[src/rtl/hdlc_host_pkg.sv]
// hdlc_host_pkg: sequencer states and Hdlc register map constants
package hdlc_host_pkg;
  typedef enum logic [2:0] {
    S_IDLE, S_RX_STAT, S_RX_DROP, S_RX_LEN, S_RX_DATA, S_TX_FILL, S_TX_START
  } state_e;
  localparam logic [2:0] TX_SC = 3'd0;
  localparam logic [2:0] TX_BUFF = 3'd1;
  localparam logic [2:0] RX_SC = 3'd2;
  localparam logic [2:0] RX_BUFF = 3'd3;
  localparam logic [2:0] RX_LEN = 3'd4;
  localparam logic [7:0] TX_ENABLE = 8'h02;
  localparam logic [7:0] RX_DROP = 8'h02;
  localparam logic [7:0] RX_ERR_MASK = 8'h1C;
endpackage

[src/rtl/hdlc_rx_outreg.sv]
// hdlc_rx_outreg: single-entry valid/ready holding register for the received byte stream
module hdlc_rx_outreg #(
  parameter int W = 8
) (
  input  logic         clk,
  input  logic         rst,
  input  logic         load,
  input  logic [W-1:0] load_data,
  input  logic         load_last,
  input  logic         ready,
  output logic         valid,
  output logic [W-1:0] data,
  output logic         last,
  output logic         free
);
  logic valid_q, valid_d, last_q, last_d;
  logic [W-1:0] data_q, data_d;
  always_comb begin
    free = ~valid_q | ready;
    valid_d = load ? 1'b1 : valid_q & ~ready;
    last_d = load ? load_last : last_q & ~ready;
    data_d = load ? load_data : data_q;
  end
  always_ff @(posedge clk) begin
    if (rst) begin
      valid_q <= 1'b0;
      last_q <= 1'b0;
      data_q <= '0;
    end else begin
      valid_q <= valid_d;
      last_q <= last_d;
      data_q <= data_d;
    end
  end
  assign valid = valid_q;
  assign data = data_q;
  assign last = last_q;
endmodule

[src/rtl/hdlc_host_seq.sv]
// hdlc_host_seq: sole master of the Hdlc register port; fills the Tx buffer from one
// byte stream and drains received frames into another, RX winning ties in IDLE.
module hdlc_host_seq
  import hdlc_host_pkg::*;
#(
  parameter int MAX_TX_LEN = 126,
  parameter int DATA_W = 8,
  parameter int ADDR_W = 3
) (
  input  logic              Clk,
  input  logic              Rst,
  input  logic              TxS_Valid,
  input  logic [DATA_W-1:0] TxS_Data,
  input  logic              TxS_Last,
  output logic              TxS_Ready,
  output logic              RxS_Valid,
  output logic [DATA_W-1:0] RxS_Data,
  output logic              RxS_Last,
  input  logic              RxS_Ready,
  output logic [ADDR_W-1:0] Address,
  output logic              WriteEnable,
  output logic              ReadEnable,
  output logic [DATA_W-1:0] DataIn,
  input  logic [DATA_W-1:0] DataOut,
  input  logic              Tx_Done,
  input  logic              Rx_Ready,
  output logic              TxOversize,
  output logic [7:0]        DropCount
);
  localparam int TW = $clog2(MAX_TX_LEN + 1);
  state_e state_q, state_d;
  logic phase_q, phase_d, oversize_q, oversize_d, ld, free;
  logic [TW-1:0] tx_cnt_q, tx_cnt_d;
  logic [7:0] rx_cnt_q, rx_cnt_d, len_q, len_d, drop_cnt_q, drop_cnt_d;
  hdlc_rx_outreg #(.W(DATA_W)) u_outreg (
    .clk(Clk), .rst(Rst), .load(ld), .load_data(DataOut), .load_last(rx_cnt_q == len_q),
    .ready(RxS_Ready), .valid(RxS_Valid), .data(RxS_Data), .last(RxS_Last), .free(free)
  );
  // phase_q: read issued last cycle (RX_STAT/LEN/DATA) or drop write done (RX_DROP)
  always_comb begin
    state_d = state_q;
    phase_d = 1'b0;
    oversize_d = oversize_q;
    tx_cnt_d = tx_cnt_q;
    rx_cnt_d = rx_cnt_q;
    len_d = len_q;
    drop_cnt_d = drop_cnt_q;
    Address = TX_SC;
    WriteEnable = 1'b0;
    ReadEnable = 1'b0;
    DataIn = '0;
    TxS_Ready = 1'b0;
    ld = 1'b0;
    case (state_q)
      S_IDLE: begin
        tx_cnt_d = '0;
        rx_cnt_d = '0;
        state_d = Rx_Ready ? S_RX_STAT : (TxS_Valid && Tx_Done) ? S_TX_FILL : S_IDLE;
      end
      S_RX_STAT: begin
        Address = RX_SC;
        ReadEnable = ~phase_q;
        phase_d = ~phase_q;
        if (phase_q) state_d = |(DataOut & RX_ERR_MASK) ? S_RX_DROP : S_RX_LEN;
      end
      S_RX_LEN: begin
        Address = RX_LEN;
        ReadEnable = ~phase_q;
        phase_d = ~phase_q;
        if (phase_q) begin
          len_d = DataOut;
          state_d = DataOut == '0 ? S_RX_DROP : S_RX_DATA;
        end
      end
      S_RX_DROP: begin
        Address = RX_SC;
        WriteEnable = ~phase_q;
        DataIn = phase_q ? '0 : RX_DROP;
        phase_d = 1'b1;
        if (!phase_q) drop_cnt_d = drop_cnt_q == 8'hFF ? drop_cnt_q : drop_cnt_q + 8'd1;
        if (phase_q && !Rx_Ready) state_d = S_IDLE;
      end
      S_RX_DATA: begin
        Address = RX_BUFF;
        ReadEnable = ~phase_q & (rx_cnt_q < len_q) & free;
        phase_d = ReadEnable;
        ld = phase_q;
        rx_cnt_d = rx_cnt_q + {7'd0, ReadEnable};
        if (RxS_Valid && RxS_Ready && RxS_Last) state_d = S_IDLE;
      end
      S_TX_FILL: begin
        TxS_Ready = TxS_Valid;
        if (TxS_Valid) begin
          if (tx_cnt_q < TW'(MAX_TX_LEN)) begin
            Address = TX_BUFF;
            WriteEnable = 1'b1;
            DataIn = TxS_Data;
            tx_cnt_d = tx_cnt_q + TW'(1);
          end else begin
            oversize_d = 1'b1;
          end
          if (TxS_Last) state_d = S_TX_START;
        end
      end
      S_TX_START: begin
        Address = TX_SC;
        WriteEnable = 1'b1;
        DataIn = TX_ENABLE;
        state_d = S_IDLE;
      end
      default: state_d = S_IDLE;
    endcase
    if (state_d != state_q) phase_d = 1'b0;
  end
  always_ff @(posedge Clk) begin
    if (Rst) begin
      state_q <= S_IDLE;
      phase_q <= 1'b0;
      oversize_q <= 1'b0;
      tx_cnt_q <= '0;
      rx_cnt_q <= '0;
      len_q <= '0;
      drop_cnt_q <= '0;
    end else begin
      state_q <= state_d;
      phase_q <= phase_d;
      oversize_q <= oversize_d;
      tx_cnt_q <= tx_cnt_d;
      rx_cnt_q <= rx_cnt_d;
      len_q <= len_d;
      drop_cnt_q <= drop_cnt_d;
    end
  end
  assign TxOversize = oversize_q;
  assign DropCount = drop_cnt_q;
endmodule

[config.mk]
export PLATFORM = asap7
export DESIGN_NAME = hdlc_host_seq
export DESIGN_NICKNAME = d
export VERILOG_FILES = /design/src/rtl/hdlc_host_pkg.sv /design/src/rtl/hdlc_rx_outreg.sv /design/src/rtl/hdlc_host_seq.sv
export SDC_FILE = /design/constraint.sdc
export NUM_CORES = 1
export LEC_CHECK = 0
export ABC_AREA = 0
export CAP_MARGIN = 40
export CORE_ASPECT_RATIO = 0.75
export CORE_MARGIN = 2
export CORE_UTILIZATION = 50
export CORNER = TC
export CTS_CLUSTER_DIAMETER = 50
export DETAILED_ROUTE_END_ITERATION = 6
export DONT_BUFFER_PORTS = 1
export GPL_TIMING_DRIVEN = 0
export PLACE_DENSITY = 0.68
export RECOVER_POWER = 50
export SLEW_MARGIN = 25
export SYNTH_ARGS = -nofsm -noshare
export SYNTH_HDL_FRONTEND = slang
export SYNTH_SLANG_ARGS = --single-unit
export TNS_END_PERCENT = 50
[constraint.sdc]
# times in ps, capacitances in fF
create_clock -name Clk -period 390 [get_ports Clk]
set_input_delay 97.5 -clock Clk [delete_from_list [all_inputs] [get_ports Clk]]
set_output_delay 97.5 -clock Clk [all_outputs]
set_load 2 [all_outputs]
After elaboration in Yosys (flattened, before gate mapping)
Cells that the tools add are included.
{ "op_classes": {"addsub": 3, "n_lt_le_gt_ge": 2, "n_eq_ne": 11, "mux": 31, "n_bitwise": 10, "n_reduce_logical": 17} }
{ "op_table": {"columns": ["operator", "n"], "rows": [
  ["$mux 3", 9],
  ["$pmux 8 s3", 1],
  ["$pmux 3 s6", 1],
  ["$mux 8", 2],
  ["$pmux 8 s2", 1],
  ["$mux 7", 2],
  ["$pmux 7 s2", 1],
  ["$pmux 3 s4", 1],
  ["$eq 3x3->1 const B", 3],
  ["$mux 1", 9],
  ["$reduce_and 3->1", 3],
  ["$add 8x1->8", 1],
  ["$add 8x1->8 const B", 1],
  ["$eq 8x8->1", 1],
  ["$eq 8x8->1 const B", 1],
  ["$logic_not 8->1", 1],
  ["$lt 8x8->1", 1],
  ["$add 7x1->7 const B", 1],
  ["$lt 7x7->1 const B", 1],
  ["$eq 3x2->1 const B", 2],
  ["$pmux 1 s3", 2],
  ["$reduce_or 2->1", 3],
  ["$not 1->1", 5],
  ["$and 1x1->1", 4],
  ["12 further kinds", 17]
]} }
{ "totals": {"regBits": 46, "in_bits": 23, "output_inout_bits": 33, "elab_cells": 84} }

Logic depth before layout (Yosys ltp)
Gate-level depths: netlist (run 1).
{ "logic_depth": {"word_depth": 6, "mapped_depth": 8} }

Modules after synthesis
From an unflattened synthesis (run 1), not the netlist that was laid out.
{ "unflattened": {"hier_cells": 311, "hier_area_um2": 38.010} }
{ "modules_own_cells": {"columns": ["mod", "instances", "cells_each", "area_per_inst_um2", "seq_area_each_um2"], "rows": [
  ["hdlc_host_seq", 1, 257, 31.376, 10.498],
  ["hdlc_rx_outreg", 1, 54, 6.634, 2.916]
]} }

Least setup slack after synthesis (run 1)
OpenSTA, ideal clock, no wires.
{ "synth_path": {"kind": "reg-to-output", "startpoint": "register rx_cnt_q[3]", "endpoint": "output port ReadEnable", "t_arrival_ps": 240.4, "setup_slack_ps": 52.1, "stages_incl_launch_ff": 7, "cell_sequence": "DFFHQNx1 XNOR2x1 OA211x2 AO221x1 AOI221x1 BUFx6f AO21x1"} }
{ "synth_between": {"elab_chain_cells": 4} }
{ "synth_rtl": {"columns": ["item", "line", "text"], "rows": [
  ["start, declared", "hdlc_host_seq.sv:34", "logic [7:0] rx_cnt_q, rx_cnt_d, len_q, len_d, drop_cnt_q, drop_cnt_d;"],
  ["start signal, assigned", "hdlc_host_seq.sv:129", "rx_cnt_q <= rx_cnt_d;"],
  ["$lt 8x8->1", "hdlc_host_seq.sv:85", "ReadEnable = ~phase_q & (rx_cnt_q < len_q) & free;"],
  ["$and 1x1->1 (2 in series)", "hdlc_host_seq.sv:85", null],
  ["$pmux 1 s2", "hdlc_host_seq.sv:54", "case (state_q)"],
  ["end, declared", "hdlc_host_seq.sv:22", "output logic ReadEnable,"]
]} }
No other way between the ends.

Worst setup path after layout (run 1)
{ "layout_path": {"startpoint": "register len_q[2]", "endpoint": "output port ReadEnable"} }
{ "layout_between": {"elab_chain_cells": 4} }
{ "layout_rtl": {"columns": ["item", "line", "text"], "rows": [
  ["start, declared", "hdlc_host_seq.sv:34", null],
  ["start signal, assigned", "hdlc_host_seq.sv:130", "len_q <= len_d;"],
  ["$lt 8x8->1", "hdlc_host_seq.sv:85", null],
  ["$and 1x1->1 (2 in series)", "hdlc_host_seq.sv:85", null],
  ["$pmux 1 s2", "hdlc_host_seq.sv:54", null]
]} }
No other way between the ends.

==> metrics, run 1 <==
status=finished with violations; failing checks=negative setup slack; Critical-path top delay cell=DFFHQNx1; largest net degree at the start of global routing=17; Clock Sinks=46; H-tree depth=2; DRT antenna net count=0; Ports=56; number of core rows=27; final hold vios=0; grt total ovfl=0; Syn Inst Count=297; Yosys reg bits=46; residual DRC count=0; fmax=2540 MHz; Chip Height=11.5 µm; Area Overhead vs Synth=10.5%; Syn Area/Cell=0.125 µm²; DRT Wirelength=759 µm; Critical Path Fanout Max=3; Slew @ Worst Pin=59.7 ps; P_leak=40.9 nW; clock period minus final worst setup slack=394 ps; worst clock skew=7.30 ps; GPL Wtd Cong=0.545; Post-synth top flop=DFFHQNx1; Antenna Cells=0; VDD IR max=2.63 mV; Worst EP arrival=296 ps; fin nets=343; TNS Setup=-3.68 ps; share of cells above drive strength 1=32.4%; 1st-iter DRT viols=54; Num CTS Buffers=5; GRT Total Usage=5.73%; Fillers=393; CTS tree=done; clock transition at the registers of the reported paths=52 ps; Ys Warns=1; Worst Setup Path Type=reg2out; max-slew violation count=0; Worst-Skew Late Latency=60 ps; first-pass GRT wire length=1.20 mm; dpl hpwl=591 µm; Netlist cell types=38; drt wl/cell=2.02 µm; CP startpoint kind=flip-flop; Hold WS=38.6 ps; post-synthesis cell area=37.1 µm²; clock root buffer master=BUFx2; DR pass1 iterations=3; Setup violations, final=1; CTS Buffer Depth=2; vias in the first global route=2440; Syn Nets=320; die width=13.9 µm; pwr dens=6410 mW/mm²; worst min path class=in2reg; drt via density=7.11; hold_buf cts=0; Port Buffer Count=0; DR vias=2665; critical path cell sequence=XNOR2x1 -> OA211x2 -> AO221x1 -> AOI221x1 -> AO21x2; Worst path max stage delay=72 ps; RSZ-0062 raised after global routing=yes; post-synthesis sequential area ratio=36.2%; Slew HR=81.3%; required time worst endpoint=293 ps; Max-cap violations=0; Async SR Flop Fraction=0%; period utilization=101%; die area=160 µm²; Initial Utilization=51.4%; worst setup margin=-3.68 ps; Worst Setup End Kind=output pin; core footprint=72.0 µm²
==> logic make-up (layout without fill, tap and decap cells) <==
kind of cell	count (synthesis)	count (layout)	synth area share, %
xor+xnor	13	13	5.78
flops	46	46	36.2
buf+inv	53	77	7.79
fa+ha+maj	1	1	0.354
simple gates	116	116	28.4
compound gates	68	68	21.5
==> cell usage after synthesis, types with 6 or more instances <==
master	count	area [µm²]
OA211x2	20	2.33
NOR2x1	13	1.14
AOI21x1	6	0.700
OA21x2	12	1.22
AO21x1	14	1.22
AND2x2	12	1.05
DFFHQNx1	46	13.4
OR3x1	16	1.40
NAND2x1	30	2.62
INVx1	36	1.57
BUFx2	14	1.02
AND3x1	25	2.19
XNOR2x2	6	0.962
OR4x1	7	0.714
==> registers in the layout (all words and copies together), names as in the netlist <==
register        flops
DropCount           8
TxOversize          1
len_q               8
phase_q             1
rx_cnt_q            8
state_q             3
tx_cnt_q            7
u_outreg.data       8
u_outreg.last       1
u_outreg.valid      1
==> stage by stage <==
| step | power, mW | instance area [µm²] | worst slack [ps] | std cells | utilization, % |
|---|---|---|---|---|---|
| floorplan | 0.171 | 37.1 | 52.1 | 297 | - |
| global placement | 0.174 | 38.6 | 30.7 | 351 | 53.6 |
| detailed placement | 0.174 | 38.6 | 30.2 | 351 | 53.6 |
| CTS | 0.263 | 40.6 | -19.5 | 369 | 56.3 |
| global route | 0.270 | 41.0 | -13.8 | 375 | 56.9 |
| finish | 0.262 | 41.0 | -3.68 | 375 | 56.9 |
==> routing by layer <==
layer	vias to the layer above	GRT usage [%]	wire [µm]
M6	0	0	0
M5	0	1.53	26
M3	162	9.54	315
M4	26	4.26	108
M7	-	0	0
M2	1419	13.0	309
M1	1058	-	-
==> power by group <==
| group | total, mW | internal, mW | switching, mW | leakage, nW |
|---|---|---|---|---|
| combinational | 0.0272 | 0.0108 | 0.0163 | 29.5 |
| sequential | 0.140 | 0.140 | 0.000633 | 10.1 |
| clock | 0.0948 | 0.0421 | 0.0526 | 1.34 |
==> cells in the final DEF, fill, tap and decap left out, types with 3 or more instances in the layout <==
cell type	instances
NOR2x1	13
OR4x1	7
OA21x2	12
AND4x1	5
XOR2x2	3
AO221x1	3
AOI21x1	6
OR2x2	3
INVx1	37
OR3x1	16
DFFHQNx1	46
NAND2x1	30
OA211x2	20
AND3x1	25
BUFx2	21
XNOR2x2	6
BUFx3	16
XNOR2x1	3
AO21x1	13
OAI21x1	5
AND2x2	12
==> path summary, 6_finish.rpt <==
| kind | depth (start not counted) | slack [ps] | startpoint | end |
|---|---|---|---|---|
| max | 5 | -4 | len_q[2] | ReadEnable |
| max reg2reg | 8 | 63 | len_q[2] | rx_cnt_q[4] |
| min reg2reg | 1 | 53 | tx_cnt_q[6] | tx_cnt_q[6] |
| min | 2 | 39 | RxS_Ready | u_outreg.last |
==> layout make-up <==
class	count	area [µm²]	area share (%)
buffer	15	1.09	2.67
clock buffer	6	0.802	1.96
clock inverter	2	0.219	0.534
inverter	37	1.62	3.95
multi-input combinational	198	20.8	50.7
sequential	46	13.4	32.7
tap	54	1.57	3.84
timing repair buffer	17	1.47	3.59
==> timing repair <==
action,4_1_cts,5_1_grt
setup endpoints to repair,3,11
pin swaps,7,3
gates resized for setup,2,0
setup buffers,10,7
endpoints found under the hold margin,0,0
==> worst max-delay path: cells and delay by family, from the launching register on <==
kind                      cells  cell delay (ps)
DFF                           1               72
xor gates and xnor gates      1               27
AOI/OAI and AO/OA             4              135
No activity file was read; power rests on OpenSTA's default activity.
==> inputs of run 2 (changes only) <==
CTS_CLUSTER_DIAMETER = not set   (was 50)
RECOVER_POWER = not set   (was 50)
==> run 2 against run 1 <==
The flow still finishes with violations (negative setup slack). Cell count did not move. Non-clock buffer count did not move. Cell area rose by 0.14%. Wire length fell by 0.40%. Die area did not move. Sequential cell count did not move. Register-to-register slack barely moved. Clock-buffer cell count did not move. Combinational power barely moved. Total power barely moved. Setup slack improved by 0.96 ps. Clock power barely moved.
==> metrics, run 2 (synthesized netlist as in run 1, its figures left out) <==
Slew @ Worst Pin=59.4 ps; Worst Setup Path Type=reg2out; DRT Wirelength=756 µm; Critical-path top delay cell=DFFHQNx1; Worst path max stage delay=72 ps; die width=13.9 µm; H-tree depth=2; GRT Total Usage=5.73%; first-pass GRT wire length=1.20 mm; Critical Path Fanout Max=3; Hold Path Origin=RxS_Ready; DR pass1 iterations=4; drt via density=7.05; max-slew violation count=0; CTS tree=done; core footprint=72.0 µm²; P_leak=41.2 nW; CTS Buffer Depth=2; period utilization=101%; Clock Sinks=46; share of cells above drive strength 1=32.7%; clock transition at the registers of the reported paths=51 ps; largest net degree at the start of global routing=17; RSZ-0062 raised after global routing=yes; Num CTS Buffers=5; Max-cap violations=0; VDD IR max=2.63 mV; Antenna Cells=0; Port Buffer Count=0; clock root buffer master=BUFx2; worst r2r src=len_q[2]; fmax=2550 MHz; worst clock skew=7.19 ps; required time worst endpoint=293 ps; Setup violations, final=1; CP top delay family=compound AO/OA/AOI/OAI gates; GPL Wtd Cong=0.545; Worst-Skew Late Latency=60 ps; Chip Height=11.5 µm; critical path cell sequence=XNOR2x1 -> OA211x2 -> AO221x1 -> AOI221x1 -> AO21x2; final hold vios=0; worst min path class=in2reg; Worst EP arrival=295 ps; number of core rows=27; Initial Utilization=51.4%; 1st-iter DRT viols=71; failing checks=negative setup slack; most common cell after layout, fill and taps aside=DFFHQNx1; DR vias=2644; grt total ovfl=0; Ports=56; CP startpoint kind=flip-flop; drt wl/cell=2.02 µm; fin nets=343; Area Overhead vs Synth=10.7%; dpl hpwl=591 µm; worst setup margin=-2.72 ps; worst path bufs/invs=0; DRT antenna net count=0; Critical Path Start=len_q[2]; pwr dens=6400 mW/mm²; vias in the first global route=2440; Slew HR=81.4%; Worst Setup End Kind=output pin; Tot Pwr=0.262 mW; status=finished with violations; TNS Setup=-2.72 ps; residual DRC count=0; commonest cells after routing, fill and taps aside=DFFHQNx1, INVx1, NAND2x1, AND3x1, OA211x2; clock period minus final worst setup slack=393 ps; die area=160 µm²
run 2: cell count changes in the layout (fill, tap and decap cells not counted):
cell   change
BUFx2      -3
BUFx3      +3
INVx2      +1
INVx1      -1
run 2: layout make-up:
| cell class | count | area, µm² |
|---|---|---|
| fillers | 390 | 31.0 |
| clock inverters | 2 | 0.219 |
| clock buffers | 6 | 0.802 |
| inverters | 37 | 1.63 |
| well taps | 54 | 1.57 |
| repair buffers | 17 | 1.49 |
| multi-input cells | 198 | 20.8 |
| flip-flops and latches | 46 | 13.4 |
| plain buffers | 15 | 1.12 |
run 2: where the power goes:
part	switching, mW	internal (mW)	total, mW	leakage (nW)
Clock	0.0527	0.0421	0.0948	1.34
Sequential	0.000638	0.140	0.140	10.1
Combinational	0.0163	0.0109	0.0272	29.8
Total	0.0696	0.193	0.262	41.2
run 2: worst reg2reg max path, stage delays in order (launching register included):
cell and delay, ps:
DFFHQNx1 72, XNOR2x1 27, OA211x2 40, AO221x1 34, AOI221x1 30, BUFx3 27
BUFx3 25, AND3x2 37, OA21x2 22
run 2: timing repair:
item                                    CTS  global route
endpoints found under the setup margin    3            11
setup buffers                            10             7
endpoints found under the hold margin     0             0
resized for setup                         2             0
hold buffers                              0             0
cloned                                    0             0
pin swaps                                 7             3
run 2: layer usage:
metal  global-route usage, %  vias up  wire length [µm]
M6                         0        0                 0
M7                         0        -                 0
M5                      1.53        0                26
M2                      13.0     1404               309
M3                      9.54      156               310
M4                      4.26       26               110
M1                         -     1058                 -
run 2: worst paths after layout:
kind	slack, ps	to	depth (start not counted)
max	-3	ReadEnable	5
min	39	u_outreg.last	2
max reg2reg	64	rx_cnt_q[4]	8
min reg2reg	53	tx_cnt_q[6]	1
run 2: per-stage QoR:
| stage | cell area (µm²) | cells | utilization, % | hold WS, ps | worst slack [ps] |
|---|---|---|---|---|---|
| floorplan | 37.1 | 297 | - | 51.1 | 52.1 |
| CTS | 40.6 | 369 | 56.3 | 39.0 | -19.5 |
| detailed placement | 38.6 | 351 | 53.6 | 52.9 | 30.2 |
| global placement | 38.6 | 351 | 53.6 | 53.0 | 30.7 |
| global route | 41.0 | 375 | 57.0 | 33.6 | -13.8 |
| finish | 41.0 | 375 | 57.0 | 39.1 | -2.72 |
==> inputs of run 3 (changes only) <==
PLACE_DENSITY = 0.67   (was 0.68)
==> run 3 against run 2 <==
The flow still finishes with violations (negative setup slack). First-iteration DRC count rose by 28%. Clock-buffer cell count rose by 1. Via count rose by 0.64%. Total power rose by 2.1%. Die area did not move. Maximum frequency rose by 0.65%. Setup slack improved by 2.5 ps. Non-clock buffer count fell by 2. Cell count fell by 0.53%. Clock skew barely moved. Critical path type unchanged. Largest cell class unchanged. Highest routed layer unchanged.
==> metrics, run 3 (synthesized netlist as in run 1, its figures left out) <==
status=finished with violations; failing checks=negative setup slack; Ports=56; critical path cell sequence=XNOR2x2 -> AND2x2 -> AND3x1 -> AOI221x1 -> AO21x2; die width=13.9 µm; grt total ovfl=0; H-tree depth=2; DRT Wirelength=768 µm; pwr dens=6550 mW/mm²; Setup violations, final=1; r2r setup slk=67 ps; Worst EP arrival=293 ps; Critical-path top delay cell=DFFHQNx1; CTS tree=done; residual DRC count=0; dpl ws=32.2 ps; DR pass1 iterations=4; share of cells above drive strength 1=32.3%; post-route cell area=40.9 µm²; first-pass GRT wire length=1.21 mm; Critical Path Fanout Max=3; worst setup margin=-0.189 ps; final hold vios=0; Worst Setup End Kind=output pin; Area after DPL=38.6 µm²; largest net degree at the start of global routing=16; CP startpoint kind=flip-flop; final core occ=56.8%; Reg-to-Reg End=rx_cnt_q[4]; drt via density=7.13; Chip Height=11.5 µm; Num CTS Buffers=5; area of the multi-input gates=20.8 µm²; final std cells w/o fill=373; Inst Count DP=351; Hold Path Sink=u_outreg.last; Port Buffer Count=0; CTS Buffer Depth=2; Antenna Cells=0; Slew HR=80.9%; worst clock skew=7.17 ps; dpl hpwl=589 µm; vias in the first global route=2411; Hold Path Origin=RxS_Ready; die area=160 µm²; 1st-iter DRT viols=91; Slew @ Worst Pin=61.2 ps; Max-cap violations=0; Worst-Skew Late Latency=59 ps; Hold WS=42.3 ps; number of core rows=27; Sequential cell area=13.4 µm²; Initial Utilization=51.4%; most common cell after layout, fill and taps aside=DFFHQNx1; GPL Wtd Cong=0.548; drt wl/cell=2.06 µm; hold_buf cts=0; VDD IR max=2.48 mV; Tot Pwr=0.268 mW; R2R depth=8; commonest cells after routing, fill and taps aside=DFFHQNx1, INVx1, NAND2x1, AND3x1, OA211x2; worst r2r src=len_q[2]; Area Overhead vs Synth=10.4%; GRT Total Usage=5.69%; worst hold path depth=2; fin nets=341; fmax=2560 MHz; worst min path class=in2reg; Worst path max stage delay=70 ps; clock root buffer master=BUFx2; RSZ-0062 raised after global routing=yes; clock transition at the registers of the reported paths=49 ps; Worst Setup Path Type=reg2out; Clock Sinks=46; period utilization=100%; DR vias=2661; required time worst endpoint=293 ps; Fillers=377; max-slew violation count=0; DRT antenna net count=0; clock period minus final worst setup slack=390 ps; P_leak=40.9 nW; core footprint=72.0 µm²; TNS Setup=-0.189 ps
[run 3: cell types whose count changed in the layout (fill, tap and decap cells not counted)]
cell    previous run  this run
INVx6              1         0
BUFx3             19        16
BUFx2             18        19
BUFx10             0         1
[run 3: layout make-up]
class | instances | share of cell area (%)
Timing Repair Buffer | 15 | 3.17
Clock buffer | 7 | 2.46
Tap cell | 54 | 3.85
Buffer | 15 | 2.74
Inverter | 37 | 3.99
Multi-Input combinational cell | 198 | 50.8
Clock inverter | 1 | 0.249
Sequential cell | 46 | 32.8
[run 3: worst max-delay path: cells and delay by family (launching register included)]
| family | cells | cell delay [ps] |
|---|---|---|
| AND/OR/NAND/NOR | 2 | 57 |
| XOR/XNOR | 1 | 34 |
| flip-flops | 1 | 70 |
| AO/OA/AOI/OAI | 2 | 72 |
[run 3: worst max-delay path by stage]
stage	cells past startpoint	slack, ps	start	end
5_1_grt	5	-11	len_q[2]	ReadEnable
3_5_place_dp	6	32	rx_cnt_q[3]	ReadEnable
4_1_cts	6	-15	rx_cnt_q[2]	ReadEnable
3_3_place_gp	6	30	rx_cnt_q[3]	ReadEnable
2_1_floorplan	6	52	rx_cnt_q[3]	ReadEnable
6_report	5	-0.2	len_q[7]	ReadEnable
[run 3: routing by layer]
layer | track usage (%) | up-vias | wire length [µm]
M7 | 0 | - | 0
M6 | 0 | 0 | 0
M5 | 1.33 | 0 | 22
M4 | 4.38 | 26 | 120
M3 | 8.96 | 173 | 311
M2 | 13.5 | 1411 | 314
M1 | - | 1051 | -
[run 3: what timing repair did]
item,4_1_cts,5_1_grt
resized for setup,2,0
endpoints found under the setup margin,2,11
setup buffers,7,7
cloned,0,1
hold endpoints to repair,0,0
pin swaps,8,2
[run 3: where the power goes]
part           internal, mW  total, mW  switching [mW]  leakage, nW
Sequential            0.140      0.140        0.000646         10.1
Clock                0.0509      0.100          0.0493         1.49
Combinational        0.0109     0.0273          0.0164         29.3
